Note: the PDK is modified. The flow below ran on ASAP7 with modified .lib files, in which the cells' delays, pin capacitances and power were randomly rescaled. The results are therefore not those of the original ASAP7. The other PDK files (.lef, .gds, wire RC) are unchanged.

--- config.mk ---
export PLATFORM = asap7
export DESIGN_NAME = bin2bcd_seq
export DESIGN_NICKNAME = d
export VERILOG_FILES = /design/src/rtl/bin2bcd_seq_pkg.sv /design/src/rtl/bin2bcd_seq_dabble_digit.sv /design/src/rtl/bin2bcd_seq.sv
export SDC_FILE = /design/constraint.sdc
export NUM_CORES = 1
export LEC_CHECK = 0
export BUFFER_PORTS_ARGS = -buffer_cell BUFx2_ASAP7_75t_R
export CORE_UTILIZATION = 50
export CORNER = WC
export CTS_CLUSTER_DIAMETER = 40
export DETAILED_ROUTE_END_ITERATION = 6
export PLACE_DENSITY = 0.71
export REMOVE_ABC_BUFFERS = 1
export SYNTH_ARGS = -nofsm -noshare
export SYNTH_HDL_FRONTEND = slang
export SYNTH_SLANG_ARGS = --single-unit
export WC_NLDM_LIB_FILES = /design/modified/asap7sc7p5t_AO_RVT_SS_nldm_211120.lib /design/modified/asap7sc7p5t_INVBUF_RVT_SS_nldm_220122.lib /design/modified/asap7sc7p5t_OA_RVT_SS_nldm_211120.lib /design/modified/asap7sc7p5t_SIMPLE_RVT_SS_nldm_211120.lib /design/modified/asap7sc7p5t_SEQ_RVT_SS_nldm_220123.lib
--- constraint.sdc ---
# times in ps, capacitances in fF
create_clock -name clk_i -period 620 [get_ports clk_i]
set_input_delay 0 -clock clk_i [delete_from_list [all_inputs] [get_ports clk_i]]
set_output_delay 0 -clock clk_i [all_outputs]
set_load 3 [all_outputs]
--- src/rtl/bin2bcd_seq_pkg.sv ---
// Shared BCD constants and elaboration helpers for the binary-to-BCD converter
// and the display blocks it feeds.
package bin2bcd_seq_pkg;

  localparam int         BCD_DIGIT_W = 4;
  localparam logic [3:0] BCD_NINE    = 4'h9;
  localparam logic [3:0] BCD_ADJ_MIN = 4'd5;
  localparam logic [3:0] BCD_ADJ_ADD = 4'd3;

  // 10^n as a 64-bit constant; used to fold the overflow limit at elaboration.
  function automatic logic [63:0] pow10(input int n);
    logic [63:0] r;
    r = 64'd1;
    for (int i = 0; i < n; i++) begin
      r = r * 64'd10;
    end
    return r;
  endfunction

endpackage

--- src/rtl/bin2bcd_seq_dabble_digit.sv ---
// One double-dabble digit correction: a BCD digit of 5 or more gets +3 so the
// following left shift carries correctly into the next digit. Purely combinational.
module bcd_dabble_digit
  import bin2bcd_seq_pkg::*;
(
  input  logic [BCD_DIGIT_W-1:0] dig_i,
  output logic [BCD_DIGIT_W-1:0] dig_o
);

  always_comb begin
    dig_o = dig_i;
    if (dig_i >= BCD_ADJ_MIN) begin
      dig_o = dig_i + BCD_ADJ_ADD;
    end
  end

endmodule

--- src/rtl/bin2bcd_seq.sv ---
// Sequential shift-add-3 binary-to-BCD converter, one input bit per clock;
// the BCD result is registered and held between conversions, saturating to all nines.
module bin2bcd_seq
  import bin2bcd_seq_pkg::*;
#(
  parameter int BIN_W   = 14,
  parameter int DIS_NUM = 4
) (
  input  logic                           clk_i,
  input  logic                           i_rst_n,
  input  logic                           i_start,
  input  logic [BIN_W-1:0]               i_bin,
  output logic                           o_busy,
  output logic                           o_done,
  output logic [DIS_NUM*BCD_DIGIT_W-1:0] o_bcd_data,
  output logic                           o_overflow
);

  localparam int               BCD_W    = DIS_NUM * BCD_DIGIT_W;
  localparam int               CNT_W    = $clog2(BIN_W + 1);
  localparam logic [CNT_W-1:0] LAST_CNT = CNT_W'(BIN_W - 1);
  localparam logic [63:0]      LIMIT    = pow10(DIS_NUM);

  typedef enum logic {
    ST_IDLE  = 1'b0,
    ST_SHIFT = 1'b1
  } state_e;

  state_e            state_q, state_d;
  logic [BIN_W-1:0]  shreg_q, shreg_d;
  logic [BCD_W-1:0]  scratch_q, scratch_d;
  logic [CNT_W-1:0]  cnt_q, cnt_d;
  logic              ovf_pend_q, ovf_pend_d;
  logic              busy_q, busy_d;
  logic              done_q, done_d;
  logic [BCD_W-1:0]  bcd_q, bcd_d;
  logic              ovf_q, ovf_d;

  logic [BCD_W-1:0]  scratch_adj;
  logic [BCD_W-1:0]  scratch_shifted;
  logic [63:0]       bin_ext;

  for (genvar g = 0; g < DIS_NUM; g++) begin : g_digit
    bcd_dabble_digit u_digit (
      .dig_i (scratch_q  [g*BCD_DIGIT_W +: BCD_DIGIT_W]),
      .dig_o (scratch_adj[g*BCD_DIGIT_W +: BCD_DIGIT_W])
    );
  end

  // When 2^BIN_W <= 10^DIS_NUM this compare is constant false and folds away.
  assign bin_ext         = 64'(i_bin);
  assign scratch_shifted = {scratch_adj[BCD_W-2:0], shreg_q[BIN_W-1]};

  always_comb begin
    state_d    = state_q;
    shreg_d    = shreg_q;
    scratch_d  = scratch_q;
    cnt_d      = cnt_q;
    ovf_pend_d = ovf_pend_q;
    busy_d     = busy_q;
    done_d     = 1'b0;
    bcd_d      = bcd_q;
    ovf_d      = ovf_q;

    case (state_q)
      ST_IDLE: begin
        if (i_start) begin
          state_d    = ST_SHIFT;
          shreg_d    = i_bin;
          scratch_d  = '0;
          cnt_d      = '0;
          ovf_pend_d = (bin_ext >= LIMIT);
          busy_d     = 1'b1;
        end
      end
      ST_SHIFT: begin
        scratch_d = scratch_shifted;
        shreg_d   = shreg_q << 1;
        cnt_d     = cnt_q + CNT_W'(1);
        // The last shift publishes its own post-shift scratch in the same edge.
        if (cnt_q == LAST_CNT) begin
          state_d = ST_IDLE;
          busy_d  = 1'b0;
          done_d  = 1'b1;
          ovf_d   = ovf_pend_q;
          bcd_d   = ovf_pend_q ? {DIS_NUM{BCD_NINE}} : scratch_shifted;
        end
      end
      default: begin
        state_d = ST_IDLE;
      end
    endcase
  end

  always_ff @(posedge clk_i or negedge i_rst_n) begin
    if (!i_rst_n) begin
      state_q    <= ST_IDLE;
      shreg_q    <= '0;
      scratch_q  <= '0;
      cnt_q      <= '0;
      ovf_pend_q <= 1'b0;
      busy_q     <= 1'b0;
      done_q     <= 1'b0;
      bcd_q      <= '0;
      ovf_q      <= 1'b0;
    end else begin
      state_q    <= state_d;
      shreg_q    <= shreg_d;
      scratch_q  <= scratch_d;
      cnt_q      <= cnt_d;
      ovf_pend_q <= ovf_pend_d;
      busy_q     <= busy_d;
      done_q     <= done_d;
      bcd_q      <= bcd_d;
      ovf_q      <= ovf_d;
    end
  end

  assign o_busy     = busy_q;
  assign o_done     = done_q;
  assign o_bcd_data = bcd_q;
  assign o_overflow = ovf_q;

endmodule

--- asap7_excerpts/config.mk ---
# Excerpt of asap7/config.mk
# The design's config.mk overrides what is set with ?=.
export DONT_USE_CELLS          = *x1p*_ASAP7* *xp*_ASAP7*
export DONT_USE_CELLS          += SDF* ICG*
export MIN_ROUTING_LAYER       ?= M2
export MIN_CLK_ROUTING_LAYER   ?= M4
export MAX_ROUTING_LAYER       ?= M7
--- asap7_excerpts/tech.lef ---
# Excerpt of asap7/lef/asap7_tech_1x_201209.lef
LAYER M2
  TYPE ROUTING ;
  DIRECTION HORIZONTAL ;
  WIDTH 0.018 ;
  PITCH 0.045 0.036 ;
END M2
LAYER M3
  TYPE ROUTING ;
  DIRECTION VERTICAL ;
  PITCH 0.036 ;
  WIDTH 0.018 ;
END M3
LAYER M4
  TYPE ROUTING ;
  DIRECTION HORIZONTAL ;
  PITCH 0.048 ;
  WIDTH 0.024 ;
END M4
LAYER M5
  TYPE ROUTING ;
  DIRECTION VERTICAL ;
  PITCH 0.048 ;
  WIDTH 0.024 ;
END M5
LAYER M6
  TYPE ROUTING ;
  DIRECTION HORIZONTAL ;
  PITCH 0.064 ;
  WIDTH 0.032 ;
END M6
LAYER M7
  TYPE ROUTING ;
  DIRECTION VERTICAL ;
  PITCH 0.064 ;
  WIDTH 0.032 ;
  TYPE ROUTING ;
  DIRECTION VERTICAL ;
END M7
# Excerpt of asap7/lef/asap7sc7p5t_28_R_1x_220121a.lef
SITE asap7sc7p5t
  CLASS CORE ;
  SIZE 0.054 BY 0.270 ;
END asap7sc7p5t
--- asap7_excerpts/setRC.tcl ---
# Excerpt of asap7/setRC.tcl
# Resistance in kohm and capacitance in fF, per um of wire. Final timing uses extracted values instead.
set_layer_rc -layer M2 -resistance 4.62311E-02 -capacitance 1.84542E-01
set_layer_rc -layer M3 -resistance 3.63251E-02 -capacitance 1.53955E-01
set_layer_rc -layer M4 -resistance 2.03083E-02 -capacitance 1.89434E-01
set_layer_rc -layer M5 -resistance 1.93005E-02 -capacitance 1.71593E-01
set_layer_rc -layer M6 -resistance 1.18619E-02 -capacitance 1.76146E-01
set_layer_rc -layer M7 -resistance 1.25311E-02 -capacitance 1.47030E-01
set_wire_rc -signal -resistance 3.23151E-02 -capacitance 1.73323E-01
set_wire_rc -clock -resistance 5.13971E-02 -capacitance 1.44549E-01
--- asap7_excerpts/modified/cells.lib ---
/* Modified .lib (not the original ASAP7 values) */
/* Excerpt of the modified library that the flow read. It holds, for a selection of cell families,
   the type with the most instances after synthesis of the first run. Some cells of the worst setup
   path after layout of the first run are included. Some of that path's arcs have their delay table,
   with only the index points near the path's slews and loads. Where several tables fit an arc's
   edges, the slowest sets its delay; tables that set no delay on this path are left out. The other
   tables are samples, cut to their first index points. Units and nominal conditions, the same in
   each file, are given once. Everything else is left out. */
/* /design/modified/asap7sc7p5t_AO_RVT_SS_nldm_211120.lib (modified) */
library (asap7sc7p5t_AO_RVT_SS_nldm_211120) {
  delay_model : table_lookup;
  capacitive_load_unit (1,ff);
  leakage_power_unit : "1pW";
  time_unit : "1ps";
  voltage_unit : "1V";
  nom_voltage : 0.63;
  lu_table_template (delay_template_7x7_x1) {
    variable_1 : input_net_transition;
    variable_2 : total_output_net_capacitance;
  }
  cell (AO21x1_ASAP7_75t_R) {
    area : 0.08748;
    leakage_power () {
      value : 686.095;
    }
    pin (Y) {
      direction : output;
      function : "(A1 * A2) + (B)";
      timing () {
        related_pin : "A1";
        timing_sense : positive_unate;
        timing_type : combinational;
        cell_rise (delay_template_7x7_x1) {
          index_1 ("5, 10, 20");
          index_2 ("0.72, 1.44");
          values ( \
            "16.926, 20.5277", \
            "17.7921, 21.396", \
            "19.4674, 23.0477" \
          );
        }
      }
    }
    pin (A1) {
      direction : input;
      capacitance : 0.39617;
      rise_capacitance : 0.39617;
      fall_capacitance : 0.390436;
    }
    pin (A2) {
      direction : input;
      capacitance : 0.406754;
      rise_capacitance : 0.406571;
      fall_capacitance : 0.406754;
    }
    pin (B) {
      direction : input;
      capacitance : 0.407439;
      rise_capacitance : 0.404513;
      fall_capacitance : 0.407439;
    }
  }
}
/* /design/modified/asap7sc7p5t_INVBUF_RVT_SS_nldm_220122.lib (modified) */
library (asap7sc7p5t_INVBUF_RVT_SS_nldm_211120) {
  lu_table_template (delay_template_7x7_x1) {
    variable_1 : input_net_transition;
    variable_2 : total_output_net_capacitance;
  }
  power_lut_template (power_template_7x7_x1) {
    variable_1 : input_transition_time;
    variable_2 : total_output_net_capacitance;
  }
  cell (BUFx2_ASAP7_75t_R) {
    area : 0.0729;
    leakage_power () {
      value : 678.924;
    }
    pin (Y) {
      direction : output;
      function : "A";
      internal_power () {
        related_pin : "A";
        rise_power (power_template_7x7_x1) {
          index_1 ("5, 10, 20");
          index_2 ("1.44, 2.88");
          values ( \
            "0.209509, 0.219052", \
            "0.206613, 0.215836", \
            "0.20024, 0.208056" \
          );
        }
      }
    }
    pin (A) {
      direction : input;
      capacitance : 0.390005;
      rise_capacitance : 0.390005;
      fall_capacitance : 0.389909;
    }
  }
  cell (BUFx3_ASAP7_75t_R) {
    area : 0.08748;
    pin (Y) {
      direction : output;
      function : "A";
      timing () {
        related_pin : "A";
        timing_sense : positive_unate;
        timing_type : combinational;
        cell_rise (delay_template_7x7_x1) {
          index_1 ("10, 20, 40, 80");
          index_2 ("23.04, 46.08");
          values ( \
            "43.4987, 73.6008", \
            "45.7694, 75.8742", \
            "49.8825, 79.9954", \
            "56.0079, 86.1113" \
          );
        }
      }
    }
    pin (A) {
      direction : input;
      capacitance : 0.452534;
      rise_capacitance : 0.452495;
      fall_capacitance : 0.452534;
    }
  }
  cell (INVx1_ASAP7_75t_R) {
    area : 0.04374;
    leakage_power () {
      value : 289.935;
    }
    pin (Y) {
      direction : output;
      function : "!A";
    }
    pin (A) {
      direction : input;
      capacitance : 0.439862;
      rise_capacitance : 0.439862;
      fall_capacitance : 0.439365;
    }
  }
  cell (INVx2_ASAP7_75t_R) {
    area : 0.05832;
    pin (Y) {
      direction : output;
      function : "!A";
      timing () {
        related_pin : "A";
        timing_sense : negative_unate;
        timing_type : combinational;
        cell_fall (delay_template_7x7_x1) {
          index_1 ("80, 160, 320");
          index_2 ("2.88, 5.76, 11.52");
          values ( \
            "18.1139, 25.1178, 35.2884", \
            "24.527, 34.3738, 48.806", \
            "33.3549, 47.1147, 67.1106" \
          );
        }
      }
    }
    pin (A) {
      direction : input;
      capacitance : 0.843114;
      rise_capacitance : 0.843114;
      fall_capacitance : 0.841814;
    }
  }
}
/* /design/modified/asap7sc7p5t_OA_RVT_SS_nldm_211120.lib (modified) */
library (asap7sc7p5t_OA_RVT_SS_nldm_211120) {
  lu_table_template (delay_template_7x7_x1) {
    variable_1 : input_net_transition;
    variable_2 : total_output_net_capacitance;
  }
  power_lut_template (power_template_7x7_x1) {
    variable_1 : input_transition_time;
    variable_2 : total_output_net_capacitance;
  }
  cell (OA211x2_ASAP7_75t_R) {
    area : 0.11664;
    leakage_power () {
      value : 1324.38;
    }
    pin (Y) {
      direction : output;
      function : "(A1 * B * C) + (A2 * B * C)";
      internal_power () {
        related_pin : "C";
        when : "(!A1 * A2 * B)";
        rise_power (power_template_7x7_x1) {
          index_1 ("5, 10, 20");
          index_2 ("1.44, 2.88");
          values ( \
            "0.184581, 0.189418", \
            "0.183713, 0.188564", \
            "0.182185, 0.187421" \
          );
        }
      }
    }
    pin (A1) {
      direction : input;
      capacitance : 0.452518;
      rise_capacitance : 0.450054;
      fall_capacitance : 0.452518;
    }
    pin (A2) {
      direction : input;
      capacitance : 0.481403;
      rise_capacitance : 0.481403;
      fall_capacitance : 0.480953;
    }
    pin (B) {
      direction : input;
      capacitance : 0.364942;
      rise_capacitance : 0.364942;
      fall_capacitance : 0.359935;
    }
    pin (C) {
      direction : input;
      capacitance : 0.375156;
      rise_capacitance : 0.375156;
      fall_capacitance : 0.368269;
    }
  }
  cell (OA21x2_ASAP7_75t_R) {
    area : 0.10206;
    pin (Y) {
      direction : output;
      function : "(A1 * B) + (A2 * B)";
      timing () {
        related_pin : "B";
        timing_sense : positive_unate;
        timing_type : combinational;
        when : "(A1 * !A2)";
        cell_rise (delay_template_7x7_x1) {
          index_1 ("80, 160");
          index_2 ("1.44, 2.88");
          values ( \
            "29.065, 32.6405", \
            "36.2763, 40.0152" \
          );
        }
      }
    }
    pin (A1) {
      direction : input;
      capacitance : 0.513005;
      rise_capacitance : 0.508331;
      fall_capacitance : 0.513005;
    }
    pin (A2) {
      direction : input;
      capacitance : 0.542924;
      rise_capacitance : 0.542924;
      fall_capacitance : 0.542145;
    }
    pin (B) {
      direction : input;
      capacitance : 0.531608;
      rise_capacitance : 0.531608;
      fall_capacitance : 0.525547;
    }
  }
}
/* /design/modified/asap7sc7p5t_SIMPLE_RVT_SS_nldm_211120.lib (modified) */
library (asap7sc7p5t_SIMPLE_RVT_SS_nldm_211120) {
  lu_table_template (delay_template_7x7_x1) {
    variable_1 : input_net_transition;
    variable_2 : total_output_net_capacitance;
  }
  cell (AND3x1_ASAP7_75t_R) {
    area : 0.08748;
    leakage_power () {
      value : 618.198;
    }
    pin (Y) {
      direction : output;
      function : "(A * B * C)";
      timing () {
        related_pin : "A";
        timing_sense : positive_unate;
        timing_type : combinational;
        cell_rise (delay_template_7x7_x1) {
          index_1 ("5, 10");
          index_2 ("0.72, 1.44");
          values ( \
            "20.3887, 24.0977", \
            "21.1583, 24.8454" \
          );
        }
      }
    }
    pin (A) {
      direction : input;
      capacitance : 0.510261;
      rise_capacitance : 0.508753;
      fall_capacitance : 0.510261;
    }
    pin (B) {
      direction : input;
      capacitance : 0.475354;
      rise_capacitance : 0.475354;
      fall_capacitance : 0.466845;
    }
    pin (C) {
      direction : input;
      capacitance : 0.474619;
      rise_capacitance : 0.474619;
      fall_capacitance : 0.464466;
    }
  }
  cell (NAND2x1_ASAP7_75t_R) {
    area : 0.08748;
    leakage_power () {
      value : 642.537;
    }
    pin (Y) {
      direction : output;
      function : "(!A) + (!B)";
      timing () {
        related_pin : "B";
        timing_sense : negative_unate;
        timing_type : combinational;
        cell_rise (delay_template_7x7_x1) {
          index_1 ("20, 40, 80, 160");
          index_2 ("2.88, 5.76, 11.52");
          values ( \
            "31.2296, 49.5463, 85.6872", \
            "38.438, 56.6717, 92.716", \
            "51.573, 71.3286, 107.348", \
            "70.1026, 97.2004, 137.553" \
          );
        }
      }
    }
    pin (A) {
      direction : input;
      capacitance : 0.897152;
      rise_capacitance : 0.897152;
      fall_capacitance : 0.865647;
    }
    pin (B) {
      direction : input;
      capacitance : 0.896711;
      rise_capacitance : 0.896621;
      fall_capacitance : 0.896711;
    }
  }
  cell (NOR2x1_ASAP7_75t_R) {
    area : 0.08748;
    leakage_power () {
      value : 662.74;
    }
    pin (Y) {
      direction : output;
      function : "(!A * !B)";
      timing () {
        related_pin : "A";
        timing_sense : negative_unate;
        timing_type : combinational;
        cell_rise (delay_template_7x7_x1) {
          index_1 ("5, 10, 20");
          index_2 ("0.72, 1.44");
          values ( \
            "8.36682, 11.1569", \
            "9.34608, 12.1568", \
            "11.0413, 13.8731" \
          );
        }
      }
    }
    pin (A) {
      direction : input;
      capacitance : 0.78037;
      rise_capacitance : 0.757866;
      fall_capacitance : 0.78037;
    }
    pin (B) {
      direction : input;
      capacitance : 0.793193;
      rise_capacitance : 0.793193;
      fall_capacitance : 0.791763;
    }
  }
  cell (OR3x1_ASAP7_75t_R) {
    area : 0.08748;
    leakage_power () {
      value : 612.887;
    }
    pin (Y) {
      direction : output;
      function : "(A) + (B) + (C)";
    }
    pin (A) {
      direction : input;
      capacitance : 0.620572;
      rise_capacitance : 0.620572;
      fall_capacitance : 0.619736;
    }
    pin (B) {
      direction : input;
      capacitance : 0.57732;
      rise_capacitance : 0.569869;
      fall_capacitance : 0.57732;
    }
    pin (C) {
      direction : input;
      capacitance : 0.577909;
      rise_capacitance : 0.567814;
      fall_capacitance : 0.577909;
    }
  }
  cell (OR5x1_ASAP7_75t_R) {
    area : 0.11664;
    pin (Y) {
      direction : output;
      function : "(A) + (B) + (C) + (D) + (E)";
      timing () {
        related_pin : "A";
        timing_sense : positive_unate;
        timing_type : combinational;
        cell_rise (delay_template_7x7_x1) {
          index_1 ("80, 160");
          index_2 ("11.52, 23.04");
          values ( \
            "90.5323, 147.957", \
            "100.955, 158.37" \
          );
        }
      }
    }
    pin (A) {
      direction : input;
      capacitance : 0.545856;
      rise_capacitance : 0.545856;
      fall_capacitance : 0.543503;
    }
    pin (B) {
      direction : input;
      capacitance : 0.491255;
      rise_capacitance : 0.484208;
      fall_capacitance : 0.491255;
    }
    pin (C) {
      direction : input;
      capacitance : 0.489509;
      rise_capacitance : 0.480336;
      fall_capacitance : 0.489509;
    }
    pin (D) {
      direction : input;
      capacitance : 0.490956;
      rise_capacitance : 0.480151;
      fall_capacitance : 0.490956;
    }
    pin (E) {
      direction : input;
      capacitance : 0.532987;
      rise_capacitance : 0.521064;
      fall_capacitance : 0.532987;
    }
  }
  cell (TIEHIx1_ASAP7_75t_R) {
    area : 0.04374;
    leakage_power () {
      value : 0.789964;
    }
    pin (H) {
      direction : output;
      function : "1";
    }
  }
  cell (XNOR2x2_ASAP7_75t_R) {
    area : 0.16038;
    leakage_power () {
      value : 2361.57;
    }
    pin (Y) {
      direction : output;
      function : "(A * B) + (!A * !B)";
      timing () {
        related_pin : "A";
        timing_sense : positive_unate;
        timing_type : combinational;
        when : "B";
        cell_rise (delay_template_7x7_x1) {
          index_1 ("5, 10, 20");
          index_2 ("1.44, 2.88, 5.76");
          values ( \
            "20.9468, 24.8126, 31.4919", \
            "21.8161, 25.6833, 32.3632", \
            "23.5295, 27.3895, 34.0716" \
          );
        }
      }
    }
    pin (A) {
      direction : input;
      capacitance : 0.694687;
      rise_capacitance : 0.69406;
      fall_capacitance : 0.694687;
    }
    pin (B) {
      direction : input;
      capacitance : 0.661269;
      rise_capacitance : 0.661269;
      fall_capacitance : 0.595709;
    }
  }
}
/* /design/modified/asap7sc7p5t_SEQ_RVT_SS_nldm_220123.lib (modified) */
library (asap7sc7p5t_SEQ_RVT_SS_nldm_220123) {
  lu_table_template (delay_template_7x7) {
    variable_1 : input_net_transition;
    variable_2 : total_output_net_capacitance;
  }
  power_lut_template (passive_power_template_7x1) {
    variable_1 : input_transition_time;
  }
  cell (DFFASRHQNx1_ASAP7_75t_R) {
    area : 0.37908;
    leakage_power () {
      value : 1521.67;
    }
    pin (QN) {
      direction : output;
      function : "IQN";
      timing () {
        related_pin : "CLK";
        timing_sense : non_unate;
        timing_type : rising_edge;
        cell_rise (delay_template_7x7) {
          index_1 ("10, 20, 40, 80");
          index_2 ("0.72, 1.44");
          values ( \
            "75.708, 83.6906", \
            "79.352, 87.3422", \
            "86.1556, 94.1257", \
            "96.8367, 104.807" \
          );
        }
      }
    }
    pin (CLK) {
      direction : input;
      capacitance : 0.329826;
      rise_capacitance : 0.329826;
      fall_capacitance : 0.329381;
      internal_power () {
        when : "(!D * !RESETN * !SETN * !QN)";
        rise_power (passive_power_template_7x1) {
          index_1 ("5, 10, 20");
          values ( \
            "0.326893, 0.324472, 0.320637" \
          );
        }
      }
    }
    pin (D) {
      direction : input;
      capacitance : 0.401136;
      rise_capacitance : 0.401136;
      fall_capacitance : 0.396487;
    }
    pin (RESETN) {
      direction : input;
      capacitance : 0.535059;
      rise_capacitance : 0.535059;
      fall_capacitance : 0.53281;
    }
    pin (SETN) {
      direction : input;
      capacitance : 0.780072;
      rise_capacitance : 0.780072;
      fall_capacitance : 0.779684;
    }
    ff (IQN,IQNN) {
      clear : "!SETN";
      clocked_on : "CLK";
      next_state : "!D";
      preset : "!RESETN";
    }
  }
}
Results with the modified .lib:
# [Use of the excerpt's cells after synthesis of the first run]
[synth_cell_usage] cell_type="DFFASRHQNx1" count=55 total_area_um2=20.849
[synth_cell_usage] cell_type="INVx1" count=32 total_area_um2=1.400
[synth_cell_usage] cell_type="BUFx2" count=29 total_area_um2=2.114
[synth_cell_usage] cell_type="NAND2x1" count=23 total_area_um2=2.012
[synth_cell_usage] cell_type="OA211x2" count=21 total_area_um2=2.449
[synth_cell_usage] cell_type="AO21x1" count=20 total_area_um2=1.750
[synth_cell_usage] cell_type="AND3x1" count=9 total_area_um2=0.787
[synth_cell_usage] cell_type="OR3x1" count=9 total_area_um2=0.787
[synth_cell_usage] cell_type="OA21x2" count=8 total_area_um2=0.816
[synth_cell_usage] cell_type="BUFx3" count=5 total_area_um2=0.437
[synth_cell_usage] cell_type="XNOR2x2" count=4 total_area_um2=0.642
[synth_cell_usage] cell_type="NOR2x1" count=2 total_area_um2=0.175
[synth_cell_usage] cell_type="OR5x1" count=1 total_area_um2=0.117
[synth_cell_usage] cell_type="INVx2" count=1 total_area_um2=0.058
[synth_cell_usage] cell_type="TIEHIx1" count=1 total_area_um2=0.044
[synth_cell_usage] cell_type="other types (14)" count=63 total_area_um2=7.902
[synth_cell_usage] cell_type="total" count=283 total_area_um2=42.340

# [Worst setup path after layout of the first run, arc by arc]
# With extracted wires. A load is pins plus wire; the timer also models wire resistance, so a delay can differ from the table's value at that load.
[layout_launch] path_type="reg-to-reg" launch_clk_at_ps=45.9
[layout_path_arcs] cell_type="DFFASRHQNx1" arc="CLK to QN" edges="rise to rise" wire_delay_in_ps=0.0 input_transition_ps=37.1 fanout=1 output_load_fF=0.48 cell_delay_ps=82.5 out_arrival_ps=128.5
[layout_path_arcs] cell_type="BUFx3" arc="A to Y" edges="rise to rise" wire_delay_in_ps=0.0 input_transition_ps=25.0 fanout=43 output_load_fF=32.40 cell_delay_ps=55.4 out_arrival_ps=183.9
[layout_path_arcs] cell_type="OR5x1" arc="A to Y" edges="rise to rise" wire_delay_in_ps=7.6 input_transition_ps=107.4 fanout=16 output_load_fF=13.17 cell_delay_ps=99.4 out_arrival_ps=290.8
[layout_path_arcs] cell_type="INVx2" arc="A to Y" edges="rise to fall" wire_delay_in_ps=6.3 input_transition_ps=161.3 fanout=12 output_load_fF=9.38 cell_delay_ps=42.8 out_arrival_ps=339.9
[layout_path_arcs] cell_type="NAND2x1" arc="B to Y" edges="fall to rise" wire_delay_in_ps=1.3 input_transition_ps=53.7 fanout=4 output_load_fF=3.83 cell_delay_ps=49.0 out_arrival_ps=390.3
[layout_path_arcs] cell_type="OA21x2" arc="B to Y" edges="rise to rise" wire_delay_in_ps=0.2 input_transition_ps=82.2 fanout=1 output_load_fF=0.51 cell_delay_ps=26.9 out_arrival_ps=417.4
[layout_path_end] arrival_time_ps=417.4 t_required_ps=640.4 path_slack_ps=223.0

Results with the modified .lib:
==> out/qor.yml, run 1 <==
clock_tree:
  htree_levels: 2
  cts_resized: 0
  cts.sinks: 55
  clk_latency_ps: 47
  cts_tree: "done"
  clk_path_buf_depth: 2
  cts.clk_slew.worst_paths_ps: 37
  hold_buffers: 33
  postCtsSetupBuffers: 0
  cts-root-buf: "BUFx2"
  cts_made_buffers: 5
power:
  p_per_area_nw_per_um2: 10000
  worst_ir_drop_vdd_uv: 2670
  p_leak_nw: 196
routing:
  m4_length_um: 75
  vias: 2832
  drc: 0
  dr.pass1.iters: 2
  ant_nets: 0
  wl_m3_um: 376
  avgRoutedWirePerCell_um: 1.63
  wl_m2_um: 254
  wl_um: 723
  drtIter0Drc: 110
  viasPerCell: 6.38
logic_synthesis:
  synth_top_area_share_pct: 49.2
  yosysWarnings: 1
  post_synth_inst_count: 283
  synth.distinct_cells: 29
  synthTopCellsByArea: "DFFASRHQNx1 (49%), OA211x2 (5.8%), OAI21x1 (5.8%)"
  synth_top_area_cell: "DFFASRHQNx1"
  yosysSeqAreaShare_pct: 49.2
  syn_area_per_cell_um2: 0.150
  ys_ff_latch: 55
  netlist_area_um2: 42.3
layout:
  area_growth_pct: 17.3
  antenna_cells: 0
  layout_commonest_cell: "BUFx2"
  final_cell_mix: "BUFx2 (73), DFFASRHQNx1 (55), TIEHIx1 (55)"
  seq_area_um2: 20.8
  final_nets: 394
  fin_area_um2: 49.7
  fillers: 461
  multi_input_area_um2: 17.2
  drive_gt1_share_pct: 30.4
sta:
  finalSetupViolCount: 0
  tns_ps: 0
  maxSlewViolCount: 0
  tightestPinTransition_ps: 203
  fin_crit_ps: 397
  finalCritPeriodShare_pct: 64.0
  fmax_mhz: 2520
  hold_slack_ps: 7.29
  relSlewSlack_pct: 36.6
  rsz0062_at_grt: "no"
  hold_viol_final: 0
  fin_skew_ps: 4.15
critical_path:
  startpoint_type: "register"
  required_ps: 640
  worstPathCellList: "BUFx3 -> OR5x1 -> INVx2 -> NAND2x1 -> OA21x2"
  crit_arrival_ps: 417
  path_max_fanout: 43
  ff2ff_path_depth: 5
  cp_slowest_cell: "OR5x1"
  r2r-start: "state_q"
  cp-end-kind: "register"
  critPathKind: "reg2reg"
  cpPeakStageDelay_ps: 99
  cp-startpoint: "state_q"
worst_hold_path:
  worstHoldPathCells: 6
  hold_start: "i_bin[3]"
  hold_class: "in2reg"
die:
  design.core.area_um2: 81.3
  die_h_um: 11.2
  start_util_pct: 52.1
  pin_count: 36
  rows: 33
  dieArea_um2: 125
  die_w_um: 11.2
grt:
  grt_remaining_overflow: 0
  grt_usage_pct: 7.36
  grt_pass1_vias: 2610
  grt_pass1_wl_um: 1200
  grt_start_max_net_pins: 56
job:
  cap_violations: 0
placed_design:
  dp_hpwl_um: 486
  placed_cell_area_um2: 46.5
  numPortBuffers: 35
  place_congestion: 0.531
status:
  status: "completed"
[flip-flops by register name (all words and copies together), names as in the netlist]
| signal | count |
|---|---|
| shreg_q | 14 |
| o_overflow | 1 |
| o_bcd_data | 16 |
| scratch_q | 16 |
| cnt_q | 4 |
| o_busy | 1 |
| o_done | 1 |
| ovf_pend_q | 1 |
| state_q | 1 |
[where the power goes]
part	total (mW)	switching (mW)	leakage [nW]	internal (mW)
sequential	0.247	0.0366	48.7	0.210
combinational	0.206	0.0877	142	0.118
clock	0.0458	0.0206	4.85	0.0252
total	0.499	0.145	196	0.354
[area by class of cell]
type	count	area share, %
Clock buffer	7	1.50
Clock inverter	1	0.147
Inverter	33	2.94
Multi-Input combinational cell	158	34.6
Sequential cell	55	42.0
Tap cell	66	3.87
Tie cell	55	4.84
Timing Repair Buffer	69	10.2
[path summary, 6_finish.rpt]
check / slack, ps / to
max: 223 / o_overflow
min: 7 / shreg_q[3]
max reg2reg: 223 / o_overflow
min reg2reg: 67 / shreg_q[2]
max in group asynchronous: 563 / cnt_q[2]
min in group asynchronous: 7 / o_bcd_data[14]
[critical path: cells and delay by family, from the launching register on]
family / cells / cell delay, ps
AO/OA/AOI/OAI: 1 / 27
flip-flops: 1 / 83
buffers and inverters: 2 / 98
AND/OR/NAND/NOR: 2 / 148
[synthesized netlist by cell type, drive strengths merged]
master,instances
TIEHI,1
OR4,1
AO32,1
AND4,1
OA21,8
OR5,1
AO21,20
NAND2,23
NOR2,2
AO22,5
OAI21,21
AND3,9
XNOR2,4
OA211,21
XOR2,1
AND2,3
NAND3,4
OR3,9
AOI22,7
OAI22,3
BUF,36
INV,33
DFFASRHQN,55
AOI21,14
[layer usage]
| layer | track usage, % | vias up | share of wire (%) |
|---|---|---|---|
| M5 | 1.99 | 0 | 2.2 |
| M3 | 15.2 | 148 | 52 |
| M6 | 0 | 0 | 0 |
| M2 | 16.3 | 1586 | 35 |
| M1 | - | 1078 | - |
| M7 | 0 | - | 0 |
| M4 | 2.44 | 20 | 10 |
[cells by family (layout without fill, tap and decap cells)]
kind of cell | count (synthesis) | in the layout | share of synthesized area (%)
buffers and inverters | 69 | 110 | 10.1
AND/OR/NAND/NOR | 53 | 53 | 11.9
AO/OA/AOI/OAI | 100 | 100 | 26.8
flip-flops | 55 | 55 | 49.2
XOR/XNOR | 5 | 5 | 1.89
other | 1 | 55 | 0.103
[through the flow]
step	setup slack [ps]	power, mW	cells	util, %
final	223	0.499	444	61.1
after global routing	208	0.515	444	61.1
after CTS	227	0.501	444	61.1
after detailed placement	233	0.452	403	57.1
after global placement	239	0.449	403	57.1
after floorplan	124	0.410	301	-
Power figures use the tool's default switching activity.
==> run 2, diff against run 1 <==
--- a/config.mk
+++ b/config.mk
@@ -5,6 +5,7 @@
 export SDC_FILE = /design/constraint.sdc
 export NUM_CORES = 1
 export LEC_CHECK = 0
+export ABC_AREA = 1
 export BUFFER_PORTS_ARGS = -buffer_cell BUFx2_ASAP7_75t_R
 export CORE_UTILIZATION = 50
 export CORNER = WC
==> constraint.sdc (replaced) <==
# times in ps, capacitances in fF
create_clock -name clk_i -period 415 [get_ports clk_i]
set_input_delay 0 -clock clk_i [delete_from_list [all_inputs] [get_ports clk_i]]
set_output_delay 0 -clock clk_i [all_outputs]
set_load 3 [all_outputs]
Results with the modified .lib:
==> run 2 against run 1 <==
Final cell count grew 16%. Fmax grew 36%. Utilization grew 0.40 points. Synthesized cell count grew 9.2%. Critical path type unchanged. Largest cell class unchanged.
==> out/qor.yml, run 2 <==
status:
  status: "completed"
logic_synthesis:
  synthSimpleGateAreaFrac_pct: 17.7
  synth_async_sr_flop_share_pct: 100
  yosysWarnings: 1
  yosysSeqAreaShare_pct: 45.8
  syn_area_per_cell_um2: 0.147
  synth_comb_area_leader: "compound AO/OA/AOI/OAI gates"
  synth_flop_cell: "DFFASRHQNx1"
  synth_most_common_cell: "INVx1"
  synth.distinct_cells: 26
  netlist_area_um2: 45.5
  synth-compound-area-share_pct: 22.1
  ys_ff_latch: 55
  synth-xor-area-share_pct: 2.50
  synth-adder-area-share_pct: 0
  synthTopCellsByCount: "INVx1 (56), DFFASRHQNx1 (55), NOR2x1 (41)"
  synth_top_area_cell: "DFFASRHQNx1"
  synth_top_area_share_pct: 45.8
  synthTopCellsByArea: "DFFASRHQNx1 (46%), OAI21x1 (8.7%), NOR2x1 (7.9%)"
  post_synth_inst_count: 309
clock_tree:
  cts_resized: 0
  cts.sinks: 55
  clk_path_buf_depth: 2
  cts_made_buffers: 5
  htree_levels: 2
  cts.clk_slew.worst_paths_ps: 37
  cts-root-buf: "BUFx2"
  clk_latency_ps: 46
  cts_tree: "done"
layout:
  fin_area_um2: 55.2
  postLayoutCoreUtil_pct: 61.5
  antenna_cells: 0
  layout_commonest_cell: "BUFx2"
  final_cell_mix: "BUFx2 (97), INVx1 (56), DFFASRHQNx1 (55), TIEHIx1 (55), NOR2x1 (41)"
  seq_area_um2: 20.8
  fillers: 486
  drive_gt1_share_pct: 30.4
  stdcell_count: 514
  final_nets: 460
  multi_input_area_um2: 19.3
  area_growth_pct: 21.3
placed_design:
  placed_cells: 451
  dp_hpwl_um: 505
  placed_cell_area_um2: 50.5
  numPortBuffers: 35
  place_congestion: 0.529
grt:
  grt_pass1_wl_um: 1300
  grt_pass1_vias: 2753
  grt_start_max_net_pins: 56
  grt_usage_pct: 7.41
  grt_remaining_overflow: 0
routing:
  ant_nets: 0
  wl_um: 749
  dr.pass1.iters: 3
  avgRoutedWirePerCell_um: 1.46
  viasPerCell: 5.67
  drtIter0Drc: 83
  drc: 0
  vias: 2913
critical_path:
  critPathKind: "reg2reg"
  required_ps: 435
  cp-end-kind: "register"
  r2r_slack_ps: 124
  startpoint_type: "register"
  crit_arrival_ps: 311
  path_max_fanout: 21
sta:
  tightestPinTransition_ps: 198
  maxSlewViolCount: 0
  rsz0062_at_grt: "no"
  fin_crit_ps: 291
  fin_skew_ps: 5.38
  relSlewSlack_pct: 38.2
  hold_slack_ps: 3.00
  finalCritPeriodShare_pct: 70.1
  finalSetupViolCount: 0
  hold_viol_final: 0
  fmax_mhz: 3440
power:
  p_leak_nw: 221
  p_seq_share_pct: 42.8
  p_int_mw: 0.561
  worst_ir_drop_vdd_uv: 4580
  p_sw_share_pct: 33.8
  p_total_mw: 0.849
  power_frac_comb_pct: 49.9
  clkPwrFrac_pct: 7.3
  p_per_area_nw_per_um2: 15400
  p_sw_mw: 0.287
die:
  design.core.area_um2: 89.8
  rows: 35
  start_util_pct: 50.7
  die_h_um: 11.5
  dieArea_um2: 133
  pin_count: 36
  die_w_um: 11.5
worst_hold_path:
  hold_class: "in2reg"
job:
  cap_violations: 0
==> run 2: cell types whose count changed after synthesis, moves of 13 or more <==
cell / delta
NOR2x1: +39
BUFx2: -26
INVx1: +24
NAND2x1: -23
OA211x2: -21
OAI21x1: +13
==> run 2: area by class of cell <==
| type | count | share of cell area, % |
|---|---|---|
| sequential | 55 | 37.8 |
| multi-input combinational | 166 | 34.9 |
| timing repair buffer | 92 | 12.2 |
| inverter | 68 | 5.83 |
| tie | 55 | 4.36 |
| tap | 70 | 3.70 |
| clock buffer | 8 | 1.29 |
==> run 2: path summary, 6_finish.rpt <==
| check | startpoint | end | cells past startpoint |
|---|---|---|---|
| max | state_q | shreg_q[13] | 6 |
| max in group asynchronous | i_rst_n | scratch_q[2] | 4 |
| min in group asynchronous | i_rst_n | o_bcd_data[2] | 4 |
| min reg2reg | shreg_q[12] | shreg_q[13] | 1 |
| min | i_start | state_q | 4 |
| max reg2reg | state_q | shreg_q[13] | 6 |
==> run 2: what timing repair did <==
item,CTS,global route
hold endpoints to repair,71,2
setup buffers,0,0
hold buffers,53,2
==> run 2: stage by stage <==
step | setup slack, ps | setup TNS [ps]
after floorplan | -73.1 | -2318
after global placement | 138 | 0
after detailed placement | 136 | 0
after CTS | 129 | 0
after global routing | 119 | 0
final | 124 | 0
==> run 2: kinds of logic (layout without fill, tap and decap cells) <==
group / Yosys count / in the layout
AOI/OAI and AO/OA: 85 / 85
xor gates and xnor gates: 7 / 7
and+or+nand+nor: 74 / 74
other: 1 / 55
DFF: 55 / 55
buffers and inverters: 87 / 168
==> run 2: power by group through the flow <==
stage / clock network (mW) / logic, mW / registers [mW]
2_1_floorplan: 0 / 0.320 / 0.377
3_3_place_gp: 0 / 0.391 / 0.368
3_5_place_dp: 0 / 0.397 / 0.368
4_1_cts: 0.0636 / 0.425 / 0.363
5_1_grt: 0.0672 / 0.447 / 0.368
6_report: 0.0621 / 0.424 / 0.363
==> run 2: per-layer routing <==
metal	wire length [um]	GRT usage, %
M3	385	15.1
M6	0	0
M7	0	0
M4	58	2.06
M2	290	17.2
M5	14	1.83
==> run 2: critical path: stages (launching register included) <==
cell	delay, ps
DFFASRHQNx1	88
BUFx3	41
INVx2	18
NOR2x2	26
INVx2	39
OA21x2	33
OAI21x1	6
==> run 3, diff against run 2 <==
--- a/config.mk
+++ b/config.mk
@@ -11,7 +11,7 @@
 export CORNER = WC
 export CTS_CLUSTER_DIAMETER = 40
 export DETAILED_ROUTE_END_ITERATION = 6
-export PLACE_DENSITY = 0.71
+export PLACE_DENSITY = 0.74
 export REMOVE_ABC_BUFFERS = 1
 export SYNTH_ARGS = -nofsm -noshare
 export SYNTH_HDL_FRONTEND = slang
==> constraint.sdc (replaced) <==
# times in ps, capacitances in fF
create_clock -name clk_i -period 260 [get_ports clk_i]
set_input_delay 0 -clock clk_i [delete_from_list [all_inputs] [get_ports clk_i]]
set_output_delay 0 -clock clk_i [all_outputs]
set_load 3 [all_outputs]
Results with the modified .lib:
==> run 3 against run 2 <==
Clock power rose by 24%. Wire length up 4.1%. Largest power group unchanged. Power grew 67%. Setup slack got worse by 110 ps. Critical path type unchanged. Clock-buffer cell count is 2 lower. Fmax grew 17%. Register-to-register slack worse by 110 ps. Highest routed layer unchanged. Die area stayed put. Critical path depth increased by 2. Global-route usage is 0.066 points higher. Non-clock buffer count increased by 22. Via count rose by 3.9%.
==> out/qor.yml, run 3 (synthesis gave the netlist of run 2 again) <==
sta:
  finalWorstSetupSlack_ps: 10.8
  fin_skew_ps: 5.22
  finalSetupViolCount: 0
  finalCritPeriodShare_pct: 95.8
  fmax_mhz: 4010
  hold_viol_final: 0
  hold_slack_ps: 2.35
  relSlewSlack_pct: 42.4
  maxSlewViolCount: 0
  rsz0062_at_grt: "no"
  tightestPinTransition_ps: 184
  fin_crit_ps: 249
routing:
  vias: 3028
  m4_length_um: 60
  wl_um: 780
  dr.pass1.iters: 3
  avgRoutedWirePerCell_um: 1.46
  wl_m3_um: 430
  ant_nets: 0
  drc: 0
  drtIter0Drc: 44
  wl_m2_um: 278
  viasPerCell: 5.66
grt:
  grt_pass1_vias: 3035
  grt_remaining_overflow: 0
  grt_pass1_wl_um: 1340
  grt_usage_pct: 7.47
  grt_start_max_net_pins: 56
worst_hold_path:
  hold_class: "in2async"
critical_path:
  startpoint_type: "register"
  critPathKind: "reg2reg"
  r2r-start: "state_q"
  required_ps: 285
  crit_arrival_ps: 274
  cp-end-kind: "register"
  cp-startpoint: "state_q"
  path_max_fanout: 27
clock_tree:
  clk_latency_ps: 46
  htree_levels: 2
  cts.sinks: 55
  clk_path_buf_depth: 2
  cts.clk_slew.worst_paths_ps: 37
  cts_made_buffers: 5
  cts-root-buf: "BUFx2"
  cts_resized: 0
  cts_tree: "done"
placed_design:
  numPortBuffers: 35
  dp_hpwl_um: 558
  place_congestion: 0.536
  place_ws_ps: 29.7
  placed_cells: 472
die:
  design.core.area_um2: 89.8
  pin_count: 36
  die_h_um: 11.5
  rows: 35
  dieArea_um2: 133
  die_w_um: 11.5
  start_util_pct: 50.7
layout:
  stdcell_count: 535
  antenna_cells: 0
  final_cell_mix: "BUFx2 (96), INVx1 (56), DFFASRHQNx1 (55), TIEHIx1 (55), NOR2x1 (41)"
  final_nets: 482
  layout_commonest_cell: "BUFx2"
  area_growth_pct: 25.8
  drive_gt1_share_pct: 33.5
power:
  p_total_mw: 1.42
  p_per_area_nw_per_um2: 24800
  worst_ir_drop_vdd_uv: 7610
  p_leak_nw: 240
job:
  cap_violations: 0
status:
  status: "completed"
## run 3: what timing repair did
item,in CTS,in global routing
hold endpoints to repair,74,2
hold buffers,53,2
setup endpoints to repair,0,1
setup buffers,0,1
## run 3: final timing paths
| kind | slack, ps | end | cells after the start |
|---|---|---|---|
| max in group asynchronous | 212 | o_bcd_data[9] | 3 |
| hold reg to reg | 70 | shreg_q[13] | 1 |
| setup reg to reg | 11 | ovf_pend_q | 8 |
| min in group clk_i | 10 | shreg_q[0] | 7 |
| setup / recovery | 11 | ovf_pend_q | 8 |
| hold / removal | 2 | scratch_q[11] | 3 |
## run 3: layout make-up
cell class	count	area (um^2)
fillers	483	32.6
multi-input cells	166	19.3
flip-flops and latches	55	20.8
clock buffers	6	0.437
repair buffers	114	8.95
clock inverters	1	0.0729
tie cells	55	2.41
well taps	70	2.04
inverters	68	3.22
## run 3: report_power, final
group          internal (mW)  total, mW  leakage, nW  switching (mW)
Combinational          0.418      0.789          190           0.370
Sequential             0.498      0.552         48.0          0.0534
Clock                 0.0300     0.0771         2.47          0.0471
## run 3: critical path, stage by stage, from the launching register on
cell and delay [ps]:
DFFASRHQNx1 89, BUFx3 21, BUFx6f 29, AND3x1 27, BUFx2 14, INVx1 6, BUFx2 17, OAI21x1 9
BUFx2 14
## run 3: through the flow
| stage | setup TNS, ps | cell area [um^2] | utilization (%) |
|---|---|---|---|
| final | 0 | 57.2 | 63.7 |
| after detailed placement | 0 | 52.6 | 58.6 |
| after CTS | 0 | 57.0 | 63.5 |
| after global placement | 0 | 52.6 | 58.6 |
| after global routing | 0 | 57.2 | 63.7 |
| after floorplan | -10839 | 45.7 | - |
## run 3: metal layers
| metal | GRT usage [%] | up-vias | part of all wire, % |
|---|---|---|---|
| M2 | 15.7 | 1663 | 36 |
| M5 | 1.30 | 0 | 1.4 |
| M3 | 16.8 | 134 | 55 |
| M7 | 0 | - | 0 |
| M6 | 0 | 0 | 0 |
| M1 | - | 1214 | - |
| M4 | 2.21 | 17 | 7.7 |
